### src/rtl/spi_byte_feeder_pkg.sv
// Shared types and constants for the SSD1306 SPI byte feeder.
// Holds the feeder FSM state encoding and the D/C flag values.
package spi_byte_feeder_pkg;

  typedef enum logic [2:0] {
    IDLE,
    SETUP,
    START,
    WAIT_BUSY,
    WAIT_DONE,
    HOLD
  } state_t;

  localparam logic DC_CMD  = 1'b0;
  localparam logic DC_DATA = 1'b1;

  typedef struct packed {
    logic       dc;
    logic [7:0] data;
  } entry_t;

endpackage

### src/rtl/spi_byte_fifo.sv
// Small synchronous FIFO of {dc, data} entries.
// Pointers carry one extra wrap bit so full and empty fall out of a compare.
module spi_byte_fifo
  import spi_byte_feeder_pkg::*;
#(
  parameter int DEPTH = 4
) (
  input  logic   clk_in,
  input  logic   rst_in,
  input  logic   push,
  input  entry_t wr_entry,
  input  logic   pop,
  output entry_t head,
  output logic   full,
  output logic   empty
);

  localparam int AW = $clog2(DEPTH);

  logic [AW:0] wr_ptr;
  logic [AW:0] rd_ptr;
  entry_t      mem [DEPTH];
  logic        do_push;
  logic        do_pop;

  assign empty   = (wr_ptr == rd_ptr);
  assign full    = (wr_ptr[AW] != rd_ptr[AW]) && (wr_ptr[AW-1:0] == rd_ptr[AW-1:0]);
  assign do_push = push && !full;
  assign do_pop  = pop && !empty;
  assign head    = mem[rd_ptr[AW-1:0]];

  // NOTE: the storage array is deliberately not reset; the pointers alone decide
  // which entries are valid, so stale contents are never observed.
  always_ff @(posedge clk_in) begin
    if (do_push) mem[wr_ptr[AW-1:0]] <= wr_entry;
  end

  always_ff @(posedge clk_in or posedge rst_in) begin
    if (rst_in) begin
      wr_ptr <= '0;
      rd_ptr <= '0;
    end else begin
      if (do_push) wr_ptr <= wr_ptr + 1'b1;
      if (do_pop)  rd_ptr <= rd_ptr + 1'b1;
    end
  end

endmodule

### src/rtl/spi_byte_feeder.sv
// Feeds queued command/data bytes to an 8-bit SPI shift register for an SSD1306,
// driving D/C and chip select and keeping CS asserted across same-D/C bursts.
module spi_byte_feeder
  import spi_byte_feeder_pkg::*;
#(
  parameter int DEPTH   = 4,
  parameter int CS_HOLD = 2
) (
  input  logic       clk_in,
  input  logic       rst_in,
  input  logic       wr_en,
  input  logic [7:0] wr_data,
  input  logic       wr_dc,
  output logic       full,
  input  logic       sr_ready,
  output logic       sr_start,
  output logic [7:0] sr_data,
  output logic       dc_out,
  output logic       cs_n_out,
  output logic       busy
);

  localparam int HW = $clog2(CS_HOLD + 1);

  state_t        state;
  state_t        state_next;
  logic [HW-1:0] hold_cnt;
  logic [HW-1:0] hold_next;
  entry_t        head;
  logic          fifo_empty;
  logic          pop;
  logic          load;

  spi_byte_fifo #(.DEPTH(DEPTH)) u_fifo (
    .clk_in   (clk_in),
    .rst_in   (rst_in),
    .push     (wr_en),
    .wr_entry ('{dc: wr_dc, data: wr_data}),
    .pop      (pop),
    .head     (head),
    .full     (full),
    .empty    (fifo_empty)
  );

  // NOTE: every signal written here gets a default first, so no path leaves it
  // unassigned and no latch is inferred.
  always_comb begin
    state_next = state;
    hold_next  = hold_cnt;
    pop        = 1'b0;
    sr_start   = 1'b0;
    case (state)
      IDLE:      if (!fifo_empty) state_next = SETUP;
      SETUP:     state_next = START;
      START: begin
        if (sr_ready) begin
          sr_start   = 1'b1;
          pop        = 1'b1;
          state_next = WAIT_BUSY;
        end
      end
      WAIT_BUSY: if (!sr_ready) state_next = WAIT_DONE;
      WAIT_DONE: begin
        if (sr_ready) begin
          if (!fifo_empty && head.dc == dc_out) begin
            state_next = START;
          end else if (!fifo_empty) begin
            state_next = SETUP;
          end else begin
            state_next = HOLD;
            hold_next  = HW'(CS_HOLD - 1);
          end
        end
      end
      HOLD: begin
        if (!fifo_empty)        state_next = SETUP;
        else if (hold_cnt == '0) state_next = IDLE;
        else                    hold_next  = hold_cnt - 1'b1;
      end
      default:   state_next = IDLE;
    endcase
  end

  // Byte and D/C latch the head only on the way into SETUP/START, never mid-shift.
  assign load = (state_next == SETUP) || (state_next == START);

  // NOTE: sequential state uses non-blocking assignments so every register
  // samples pre-edge values regardless of statement order.
  always_ff @(posedge clk_in or posedge rst_in) begin
    if (rst_in) begin
      state    <= IDLE;
      hold_cnt <= '0;
      sr_data  <= '0;
      dc_out   <= DC_CMD;
    end else begin
      state    <= state_next;
      hold_cnt <= hold_next;
      if (load) begin
        sr_data <= head.data;
        dc_out  <= head.dc;
      end
    end
  end

  assign cs_n_out = (state == IDLE);
  assign busy     = (state != IDLE) || !fifo_empty;

endmodule

### config.mk
export PLATFORM = asap7
export DESIGN_NAME = spi_byte_feeder
export DESIGN_NICKNAME = d
export VERILOG_FILES = /design/src/rtl/spi_byte_feeder_pkg.sv /design/src/rtl/spi_byte_fifo.sv /design/src/rtl/spi_byte_feeder.sv
export SDC_FILE = /design/constraint.sdc
export NUM_CORES = 1
export LEC_CHECK = 0
export BUFFER_PORTS_ARGS = -buffer_cell BUFx2_ASAP7_75t_R
export CORE_ASPECT_RATIO = 1.5
export CORE_MARGIN = 1
export CORE_UTILIZATION = 40
export CORNER = BC
export DETAILED_ROUTE_END_ITERATION = 6
export PLACE_DENSITY = 0.67
export RECOVER_POWER = 25
export SKIP_CTS_REPAIR_TIMING = 1
export SLEW_MARGIN = 5
export SYNTH_ARGS = -nofsm -noshare
export SYNTH_HDL_FRONTEND = slang
export SYNTH_SLANG_ARGS = --single-unit
export TNS_END_PERCENT = 5
### constraint.sdc
# times in ps, capacitances in fF
create_clock -name clk_in -period 470 [get_ports clk_in]
set_input_delay 47 -clock clk_in [delete_from_list [all_inputs] [get_ports clk_in]]
set_output_delay 47 -clock clk_in [all_outputs]
set_load 3 [all_outputs]
## After elaboration in Yosys (flattened, before gate mapping)

Memory sizes are Yosys's and may differ from the RTL's.
Index checks and enable logic that the tools add are counted.

- Bits in registers: 20
- Bits in latches: 0
- Bits in writable memories: 36
- Bits in read-only memories: 0
- Bits of input ports: 13
- Output and inout port bits: 13
- Word-level logic and storage cells: 58
- Memories kept: 1

Memory list:

| memory | depth | bits a word | rd ports | clocked after Yosys merged registers in | write ports | RTL line | text |
|---|---|---|---|---|---|---|---|
| u_fifo.mem | 4 | 9 | 1 | 0 | 1 | spi_byte_fifo.sv:22 | `entry_t mem [DEPTH];` |

- Add/sub/neg operators: 3
- Multipliers: 0
- Divide/modulo/power cells: 0
- Order comparisons: 0
- Equality and inequality tests: 16
- Shift-type cells: 0
- Mux-type cells: 19
- Bitwise gates (word level): 0
- Reduce and logical (&&, ||, !) cells: 13

Operator list:

| cell | number |
|---|---|
| $mux W3 | 8 |
| $pmux W3 S6 | 1 |
| $mux W2 | 5 |
| $ne A2 B2 Y1 const B | 5 |
| $eq A3 B2 Y1 const B | 3 |
| $add A3 B1 Y3 const B | 2 |
| $eq A3 B1 Y1 const B | 2 |
| $eq A3 B3 Y1 const B | 2 |
| $reduce_and A6 Y1 | 1 |
| $logic_and A1 B1 Y1 | 4 |
| $mux W1 | 4 |
| $pmux W2 S2 | 1 |
| $eq A3 B3 Y1 | 1 |
| $logic_not A3 Y1 | 1 |
| $reduce_bool A3 Y1 | 1 |
| $eq A2 B2 Y1 | 1 |
| $logic_not A1 Y1 | 2 |
| $logic_not A2 Y1 | 1 |
| $logic_or A1 B1 Y1 | 2 |
| $reduce_bool A2 Y1 | 1 |
| $sub A2 B1 Y2 const B | 1 |
| $eq A1 B1 Y1 | 1 |
| $ne A1 B1 Y1 | 1 |

## Logic depth before layout (Yosys ltp)

Gate-level depths: netlist (run 1).

- Depth in word-level cells: 8
- Depth in mapped cells: 8
- Mapped depth without buffers: 5

## By module

From an unflattened synthesis (run 1), not the netlist that was laid out.

- Cells, all modules: 327
- Area, all modules: 42.821 um2

Modules (own cells, without submodules):

| module | times used | cells an instance | area an instance (um2) | sequential area each (um2) |
|---|---|---|---|---|
| spi_byte_fifo | 1 | 239 | 30.851 | 12.772 |
| spi_byte_feeder | 1 | 88 | 11.970 | 5.307 |

## Worst setup path before layout (run 1)

OpenSTA, ideal clock, no wires.

- Path kind: register -> register
- Start point: register u_fifo.wr_ptr[1]
- End point: register dc_out
- Library setup time: 15.6 ps
- Data arrival time: 194.7 ps
- Required time: 454.4 ps
- Slack: 259.8 ps
- Cell stages (with the launch flop): 8
- Buffers on the path: 2
- Clock period less this slack: 210.2 ps
- Path through: DFFASRHQNx1 XNOR2x2 AND3x1 BUFx6f OA211x2 OR4x1 BUFx4f AOI22x1

- Word-level cells in the longest chain between the ends: 8
- Elaborated cells between the ends (all ways): 12
- Those cells by class: 3 x eq/ne; 6 x mux; 3 x reduce/logical

Ends and longest elaborated chain:

| what | RTL line | text |
|---|---|---|
| from (decl) | spi_byte_fifo.sv:20 | `logic [AW:0] wr_ptr;` |
| from (signal assigned) | spi_byte_fifo.sv:43 | `if (do_push) wr_ptr <= wr_ptr + 1'b1;` |
| $eq A3 B3 Y1 * | spi_byte_fifo.sv:26 | `assign empty = (wr_ptr == rd_ptr);` |
| $logic_not A1 Y1 | spi_byte_feeder.sv:65 | `if (!fifo_empty && head.dc == dc_out) begin` |
| $logic_and A1 B1 Y1 | spi_byte_feeder.sv:65 |  |
| $mux W3 | spi_byte_feeder.sv:65 |  |
| $mux W3 | spi_byte_feeder.sv:64 | `if (sr_ready) begin` |
| $pmux W3 S6 * | spi_byte_feeder.sv:52 | `case (state)` |
| $eq A3 B1 Y1 / $eq A3 B2 Y1 (equally long branches) | spi_byte_feeder.sv:85 | `assign load = (state_next == SETUP) \|\| (state_next == START);` |
| $logic_or A1 B1 Y1 * | spi_byte_feeder.sv:85 |  |
| to (signal assigned) | spi_byte_feeder.sv:100 | `dc_out <= head.dc;` |
| to (decl) | spi_byte_feeder.sv:18 | `output logic dc_out,` |

Mark *: on every way between the ends. The rest lies on a longest branch, timed or not.
A chain may end at the register's enable or synchronous reset.

## Final worst setup path (run 1)

- Start point: register u_fifo.rd_ptr[0]
- End point: output busy

- Word-level cells in the longest chain between the ends: 3

Ends and longest elaborated chain:

| what | RTL line | text |
|---|---|---|
| from (decl) | spi_byte_fifo.sv:21 | `logic [AW:0] rd_ptr;` |
| from (signal assigned) | spi_byte_fifo.sv:44 | `if (do_pop) rd_ptr <= rd_ptr + 1'b1;` |
| $eq A3 B3 Y1 | spi_byte_fifo.sv:26 |  |
| $logic_not A1 Y1 | spi_byte_feeder.sv:106 | `assign busy = (state != IDLE) \|\| !fifo_empty;` |
| $logic_or A1 B1 Y1 | spi_byte_feeder.sv:106 |  |
| to (decl) | spi_byte_feeder.sv:20 | `output logic busy` |

No other way between the ends.

==> run_results.csv, run 1 <==
group,metric,value,unit
run_status,outcome,"completed",
sta,max_slew_margin,57.27,%
logic_synthesis,cell_area_after_technology_mapping,43.06,um^2
drt,vias_per_cell,5.973,
critical_path,path_class,"reg -> out",
drt,detail_route.iter0.violations,21,
placement,placement.io_buffers,25,
layout,post-route-cell-area,47.12,um^2
layout,multiInputGateArea,20.62,um^2
sta,finalSetupViolations,0,
logic_synthesis,synth.distinct_cells,33,
critical_path,maximum_fanout_along_the_worst_path,20,
grt,grt.total_usage,5.798,%
logic_synthesis,synth.avg_cell_area,0.1337,um^2
floorplan,die_span_in_y,14.71,um
sta,share_of_the_clock_period_used_by_the_worst_path_after_layout,59.16,%
floorplan,die_footprint,154.0,um^2
drt,via_count,2652,
drt,drt_drc_violations_left,0,
drt,wire_per_inst,1.559,um
floorplan,design.core.area,104.6,um^2
sta,timing.setup.tns,0,ps
clocking,cts.root.buffer_cell,"BUFx4_ASAP7_75t_R",
placement,post_dp_cell_area,45.82,um^2
sta,timing.fmax,3597,MHz
sta,slew_viol_final,0,
drt,first_pass_iters,2,
critical_path,cp_launch_type,"register",
logic_synthesis,syn_inst,322,
clocking,clock_latency,47,ps
drt,detailroute.wirelength.m4,39,um
critical_path,critPathRequiredTime,423,ps
placement,gp_congestion,0.5158,
drt,m2Wirelength,272,um
logic_synthesis,synth.ff_latch_count,56,
critical_path,arrival,231,ps
layout,final.fill_count,573,
clocking,htreeDepth,2,
grt,grt_pass1_wl,1157,um
layout,regArea,18.08,um^2
sta,finalClockSkew,3.850,ps
floorplan,die_w,10.47,um
floorplan,num_rows,46,
clocking,cts_max_path_buffers,2,
layout,final_layout_size_suffix_gt1_share,27.27,%
critical_path,setup_crit_end_kind,"output pin",
clocking,cts-buffers-inserted,5,
layout,nNetsFinal,364,
grt,number_of_global_route_vias_before_repair,2561,
clocking,cts.sink_count,56,
flow_run,max_cap_violations,0,
power,static_power_due_to_leakage,0.02615,uW
power,power_per_cell_area,24870,nW/um^2
sta,hold_vio_cnt_final,0,
grt,globalRoute.totalOverflow,0,
floorplan,floorplan.initialDensity,41.15,%
power,irDropWorstVdd,0.004499,V
floorplan,io_pins,26,
drt,m3WireLength,360,um
logic_synthesis,synth.yosys.warnings,1,
sta,worst-slew-pin-transition,136.7,ps
logic_synthesis,ys_seq_area_share,41.99,%
min_path,worst_hold_path_type,"in -> reg",
clocking,clock_transition_at_the_registers_of_the_reported_paths,27,ps
drt,drt-total-wl,692,um
sta,post-route-min-period,278.0,ps
grt,grt_max_degree,33,
layout,n_antenna_cell,0,
critical_path,reg2reg_setup_slack,193,ps
sta,rsz0062_at_grt,"no",
drt,final_antenna_net_count,0,
placement,detailedPlacementHpwl,508.1,um
clocking,cts_tree,"done",
layout,area_growth_syn_to_layout,9.447,%
## placed cells by master (no fill, tap or decap), drive strengths merged
master	instances
AOI21	2
AND2	13
DFFHQN	36
XNOR2	6
AO32	1
OR4	2
OR2	9
OR3	7
AND3	12
AO22	1
XOR2	4
AO21	41
NOR3	2
AND4	10
NAND2	25
OA211	13
AOI22	9
NOR2	31
BUF	31
TIEHI	20
INV	39
CKINVDC	2
OR5	2
DFFASRHQN	20
OA31	1
OA21	13
## synthesized netlist by cell type
cell	number	area, um^2
AND2x2_ASAP7_75t_R	13	1.137
AND3x1_ASAP7_75t_R	12	1.050
AND4x1_ASAP7_75t_R	6	0.6124
AND4x2_ASAP7_75t_R	4	0.4666
AO21x1_ASAP7_75t_R	41	3.587
AO22x1_ASAP7_75t_R	1	0.1312
AO32x1_ASAP7_75t_R	1	0.1166
AOI21x1_ASAP7_75t_R	2	0.2333
AOI22x1_ASAP7_75t_R	9	1.312
BUFx2_ASAP7_75t_R	8	0.5832
BUFx3_ASAP7_75t_R	1	0.08748
BUFx4f_ASAP7_75t_R	2	0.2333
BUFx6f_ASAP7_75t_R	12	1.750
DFFASRHQNx1_ASAP7_75t_R	20	7.582
DFFHQNx1_ASAP7_75t_R	36	10.50
INVx1_ASAP7_75t_R	38	1.662
NAND2x1_ASAP7_75t_R	25	2.187
NOR2x1_ASAP7_75t_R	31	2.712
NOR3x1_ASAP7_75t_R	2	0.3208
OA211x2_ASAP7_75t_R	13	1.516
OA21x2_ASAP7_75t_R	13	1.327
OA31x2_ASAP7_75t_R	1	0.2187
OR2x2_ASAP7_75t_R	2	0.1750
OR2x4_ASAP7_75t_R	7	0.8165
OR3x1_ASAP7_75t_R	6	0.5249
OR3x2_ASAP7_75t_R	1	0.1021
OR4x1_ASAP7_75t_R	2	0.2041
OR5x1_ASAP7_75t_R	2	0.2333
TIEHIx1_ASAP7_75t_R	1	0.04374
XNOR2x1_ASAP7_75t_R	1	0.1750
XNOR2x2_ASAP7_75t_R	5	0.8019
XOR2x1_ASAP7_75t_R	1	0.1750
XOR2x2_ASAP7_75t_R	3	0.4811
## power breakdown
part / internal, uW / switching [uW]
clock network: 33.0 / 68.0
registers: 345 / 98.6
logic: 338 / 290
## logic make-up (layout without fill, tap and decap cells)
family          after synthesis  in the layout  share of synthesized area, %
compound gates               81             81                         19.61
xor+xnor                     10             10                         3.793
buf+inv                      61             72                         10.02
flops                        56             56                         41.99
other cells                   1             20                        0.1016
simple gates                113            113                         24.48
## state kept, by name, indices dropped and copies added, names as in the netlist
signal         flops
u_fifo.mem        36
sr_data            8
state              3
u_fifo.rd_ptr      3
u_fifo.wr_ptr      3
hold_cnt           2
dc_out             1
## layer usage
layer / share of wire [%] / track usage (%) / up-vias
M7: 0 / 0 / -
M6: 0 / 0 / 0
M5: 2.6 / 1.872 / 0
M4: 5.6 / 1.840 / 16
M3: 52 / 12.61 / 107
M2: 39 / 11.77 / 1433
M1: - / - / 1096
## cell type report
cell class | count | share of cell area [%]
Inverter | 38 | 3.527
Timing Repair Buffer | 26 | 4.053
Sequential cell | 56 | 38.37
Clock inverter | 3 | 1.671
Multi-Input combinational cell | 204 | 43.75
Tie cell | 20 | 1.856
Clock buffer | 5 | 1.083
Tap cell | 92 | 5.693
## critical path, cell delays in order, from the launching register on
cell,delay [ps]
DFFASRHQNx1_ASAP7_75t_R,85
XNOR2x1_ASAP7_75t_R,30
AND3x1_ASAP7_75t_R,42
NAND2x1_ASAP7_75t_R,9
BUFx2_ASAP7_75t_R,18
## per-stage QoR
step                      hold slack [ps]  setup WS, ps  utilization (%)  instances  power [uW]
after floorplan                     37.25         259.8                -        341        1060
after global placement              38.39         202.4            43.80        436        1073
after detailed placement            38.82         198.5            43.80        436        1079
after CTS                           13.74         190.2            45.04        444        1176
after global routing                12.85         182.4            45.04        444        1216
final                               14.52         192.0            45.04        444        1172
## path summary, 6_finish.rpt
path / startpoint / endpoint / depth (start not counted)
hold / removal: wr_data[6] / u_fifo.mem[0][6] / 2
setup / recovery: u_fifo.rd_ptr[0] / busy / 4
hold reg to reg: sr_data[4] / sr_data[4] / 1
max in group asynchronous: rst_in / u_fifo.wr_ptr[2] / 2
setup reg to reg: u_fifo.rd_ptr[0] / sr_data[0] / 5
min in group asynchronous: rst_in / sr_data[6] / 2
No activity file was read; power rests on OpenSTA's default activity.
==> run 2, diff against run 1 <==
Clock period 470 ps to 280 ps, I/O delays scaled along.
==> run_results.csv, run 2 (synthesis results as in run 1) <==
group,metric,value,unit
run_status,outcome,"completed",
sta,finalClockSkew,3.550,ps
floorplan,num_rows,46,
critical_path,setup_crit_end_kind,"register",
critical_path,arrival,284,ps
critical_path,critPathRequiredTime,311,ps
sta,max_slew_margin,60.90,%
drt,wire_per_inst,1.498,um
grt,number_of_global_route_vias_before_repair,2456,
sta,fin_ws,26.67,ps
sta,timing.setup.tns,0,ps
drt,drt-total-wl,686,um
drt,first_pass_iters,2,
clocking,clock_latency,45,ps
layout,largest_reg_flops,36,
sta,hold_vio_cnt_final,0,
drt,detail_route.iter0.violations,49,
power,fin_total_pwr,2012,uW
placement,dp_slack,30.49,ps
layout,final_common_cell,"AO21x1_ASAP7_75t_R",
floorplan,die_footprint,154.0,um^2
sta,finalSetupViolations,0,
placement,detailedPlacementHpwl,489.9,um
power,static_power_due_to_leakage,0.02733,uW
drt,m2Wirelength,268,um
floorplan,design.core.area,104.6,um^2
placement,place_inst,441,
power,power_per_cell_area,41820,nW/um^2
clocking,htreeDepth,2,
clocking,cts.sink_count,56,
sta,post-route-min-period,253.3,ps
sta,rsz0062_at_grt,"no",
critical_path,maximum_fanout_along_the_worst_path,9,
layout,area_growth_syn_to_layout,11.75,%
sta,slew_viol_final,0,
sta,share_of_the_clock_period_used_by_the_worst_path_after_layout,90.48,%
sta,worst-slew-pin-transition,125.1,ps
flow_run,max_cap_violations,0,
grt,grt_max_degree,31,
floorplan,die_span_in_y,14.71,um
layout,final_layout_size_suffix_gt1_share,30.05,%
grt,grt.total_usage,5.712,%
floorplan,die_w,10.47,um
drt,via_count,2664,
drt,drt_drc_violations_left,0,
layout,post_layout_nonfiller_instances,458,
sta,timing.fmax,3947,MHz
drt,vias_per_cell,5.817,
clocking,cts_max_path_buffers,2,
floorplan,floorplan.initialDensity,41.15,%
clocking,cts-buffers-inserted,5,
layout,n_antenna_cell,0,
layout,final_cell_mix,"AO21x1_ASAP7_75t_R (41), INVx1_ASAP7_75t_R (38), DFFHQNx1_ASAP7_75t_R (36)",
clocking,cts_tree,"done",
drt,detailroute.wirelength.m4,39,um
power,irDropWorstVdd,0.006837,V
min_path,worst_hold_path_type,"in -> async",
clocking,clock_transition_at_the_registers_of_the_reported_paths,22,ps
layout,nNetsFinal,378,
placement,gp_congestion,0.5110,
drt,final_antenna_net_count,0,
clocking,cts.root.buffer_cell,"BUFx4_ASAP7_75t_R",
drt,m3WireLength,361,um
critical_path,path_class,"reg -> reg",
grt,grt_pass1_wl,1134,um
critical_path,cp_launch_type,"register",
floorplan,io_pins,26,
grt,globalRoute.totalOverflow,0,
placement,placement.io_buffers,25,
run 2: cell type report:
type,instances,area [um^2]
Fill cell,558,56.51
Multi-Input combinational cell,204,20.62
Sequential cell,56,18.08
Timing Repair Buffer,40,3.003
Tap cell,92,2.683
Inverter,38,1.662
Clock buffer,8,1.196
Tie cell,20,0.8748
run 2: final timing paths:
kind | slack (ps) | startpoint | end | cells past startpoint
max in group asynchronous | 248 | rst_in | u_fifo.wr_ptr[1] | 2
worst max-delay path | 27 | u_fifo.wr_ptr[0] | sr_data[0] | 5
worst min-delay path | 9 | rst_in | sr_data[6] | 2
worst min register to register | 38 | sr_data[4] | sr_data[4] | 1
worst max register to register | 27 | u_fifo.wr_ptr[0] | sr_data[0] | 5
min in group clk_in | 10 | wr_data[4] | u_fifo.mem[1][4] | 3
run 2: stage by stage:
step           utilization (%)  cell area, um^2  hold WS (ps)
2_1_floorplan                -            43.89         31.58
3_3_place_gp             44.22            46.26         38.33
6_report                 45.99            48.11         8.746
3_5_place_dp             44.22            46.26         38.66
5_1_grt                  45.99            48.11         8.722
4_1_cts                  45.36            47.46        -2.844
run 2: metal layers:
| layer | GRT usage (%) | part of all wire (%) |
|---|---|---|
| M6 | 0 | 0 |
| M2 | 11.89 | 39 |
| M5 | 1.872 | 2.3 |
| M4 | 1.709 | 5.7 |
| M7 | 0 | 0 |
| M3 | 12.24 | 53 |
run 2: critical path, cell delays in order (launching register included):
cell and delay [ps]:
DFFASRHQNx1_ASAP7_75t_R 66, XNOR2x1_ASAP7_75t_R 25, AND3x1_ASAP7_75t_R 31, OA211x2_ASAP7_75t_R 39, OR4x1_ASAP7_75t_R 54, AOI22x1_ASAP7_75t_R 20
run 2: report_power, final:
group	switching (uW)	total [uW]	internal (uW)
registers	152	731	579
clock network	94.9	206	111
logic	502	1080	574
==> run 3, diff against run 2 <==
Clock period 280 ps to 270 ps, I/O delays scaled along.
==> run_results.csv, run 3 (synthesis results as in run 1) <==
group,metric,value,unit
layout,largest_reg_flops,36,
critical_path,path_class,"reg -> reg",
floorplan,floorplan.initialDensity,41.15,%
placement,gp_congestion,0.5093,
drt,wire_per_inst,1.507,um
grt,number_of_global_route_vias_before_repair,2541,
grt,grt_pass1_wl,1124,um
power,irDropWorstVdd,0.007669,V
critical_path,arrival,282,ps
floorplan,design.core.area,104.6,um^2
grt,grt_max_degree,31,
floorplan,num_rows,46,
sta,hold-worst-slack,8.153,ps
critical_path,crit-reg2reg-capture,"sr_data[5]",
flow_run,max_cap_violations,0,
grt,grt.total_usage,5.684,%
layout,utilization,45.93,%
floorplan,io_pins,26,
layout,final_layout_size_suffix_gt1_share,30.05,%
critical_path,cp_launch_type,"register",
sta,finalClockSkew,3.525,ps
layout,n_antenna_cell,0,
layout,area_growth_syn_to_layout,11.61,%
power,fin_total_pwr,2077,uW
drt,final_antenna_net_count,0,
floorplan,die_w,10.47,um
layout,nNetsFinal,378,
critical_path,reg2reg_setup_slack,18,ps
sta,timing.fmax,3969,MHz
drt,via_count,2675,
clocking,cts_tree,"done",
critical_path,crit_path_cell_trace,"XNOR2x1, AND3x1, OA211x2, OR4x1, AOI22x1",
min_path,worst_hold_path_type,"in -> async",
floorplan,die_footprint,154.0,um^2
drt,drt-total-wl,690,um
layout,multiInputGateArea,20.62,um^2
layout,final.fill_count,564,
placement,detailedPlacementHpwl,493.2,um
power,power_per_cell_area,43210,nW/um^2
layout,regArea,18.08,um^2
critical_path,r2r.worst_path.cells,5,
drt,detail_route.iter0.violations,31,
layout,final_common_cell,"AO21x1_ASAP7_75t_R",
clocking,htreeDepth,2,
sta,timing.setup.tns,0,ps
clocking,cts_max_path_buffers,2,
drt,drt_drc_violations_left,0,
clocking,cts.root.buffer_cell,"BUFx4_ASAP7_75t_R",
drt,first_pass_iters,3,
clocking,cts.sink_count,56,
sta,finalSetupViolations,0,
run_status,outcome,"completed",
power,static_power_due_to_leakage,0.02726,uW
placement,placement.io_buffers,25,
sta,worst-slew-pin-transition,120.5,ps
critical_path,worst_path_largest_cell_delay,66,ps
sta,max_slew_margin,62.35,%
drt,vias_per_cell,5.841,
grt,globalRoute.totalOverflow,0,
clocking,clock_latency,45,ps
floorplan,die_span_in_y,14.71,um
critical_path,timing.rr.start,"u_fifo.wr_ptr[0]",
critical_path,critPathRequiredTime,300,ps
sta,slew_viol_final,0,
critical_path,setup_crit_end_kind,"register",
sta,post-route-min-period,252.0,ps
sta,share_of_the_clock_period_used_by_the_worst_path_after_layout,93.32,%
clocking,cts-buffers-inserted,5,
layout,final_cell_mix,"AO21x1_ASAP7_75t_R (41), INVx1_ASAP7_75t_R (38), DFFHQNx1_ASAP7_75t_R (36)",
clocking,clock_transition_at_the_registers_of_the_reported_paths,23,ps
critical_path,crit_path_top_delay_cell,"DFFASRHQNx1_ASAP7_75t_R",
sta,rsz0062_at_grt,"no",
sta,hold_vio_cnt_final,0,
critical_path,maximum_fanout_along_the_worst_path,9,
run 3: cell types whose count changed in the layout (fill, tap and decap cells not counted):
cell	before	now
BUFx4f_ASAP7_75t_R	0	1
BUFx8_ASAP7_75t_R	1	0
run 3: worst max-delay path by stage:
| stage | start | endpoint | slack [ps] | depth (start not counted) |
|---|---|---|---|---|
| after global routing | u_fifo.wr_ptr[0] | sr_data[0] | 9 | 5 |
| after floorplan | u_fifo.wr_ptr[1] | dc_out | 60 | 7 |
| after detailed placement | u_fifo.wr_ptr[0] | sr_data[5] | 23 | 5 |
| after CTS | u_fifo.wr_ptr[0] | sr_data[5] | 19 | 5 |
| final | u_fifo.wr_ptr[0] | sr_data[5] | 18 | 5 |
| after global placement | u_fifo.wr_ptr[0] | sr_data[0] | 26 | 5 |
run 3: area by class of cell:
class                           instances  share of cell area (%)
Tie cell                               20                   1.820
Inverter                               38                   3.459
Timing Repair Buffer                   40                   6.250
Multi-Input combinational cell        204                   42.90
Tap cell                               92                   5.583
Clock buffer                            8                   2.367
Sequential cell                        56                   37.62
run 3: metal layers:
metal  GRT usage [%]  vias up  wire, um
M5             1.926        0        18
M6                 0        0         0
M2             11.26     1439       267
M1                 -     1123         -
M4             1.919       17        45
M7                 0        -         0
M3             12.44       96       359
run 3: per-stage QoR:
| stage | instances | area [um^2] | worst slack, ps |
|---|---|---|---|
| floorplan | 341 | 43.89 | 59.75 |
| global placement | 441 | 46.26 | 25.61 |
| detailed placement | 441 | 46.26 | 23.00 |
| CTS | 449 | 47.40 | 19.08 |
| global route | 458 | 48.06 | 9.035 |
| finish | 458 | 48.06 | 18.03 |
run 3: worst max-delay path, delay by kind of cell, from the launching register on:
kind / cells / cell delay (ps)
AO/OA/AOI/OAI: 2 / 58
XOR/XNOR: 1 / 25
flip-flops: 1 / 66
AND/OR/NAND/NOR: 2 / 85
run 3: power breakdown:
part           leakage, uW  switching (uW)  total, uW  internal (uW)
clock network     0.000968            98.9        206            108
logic               0.0184             517       1110            595
registers          0.00789             159        759            600
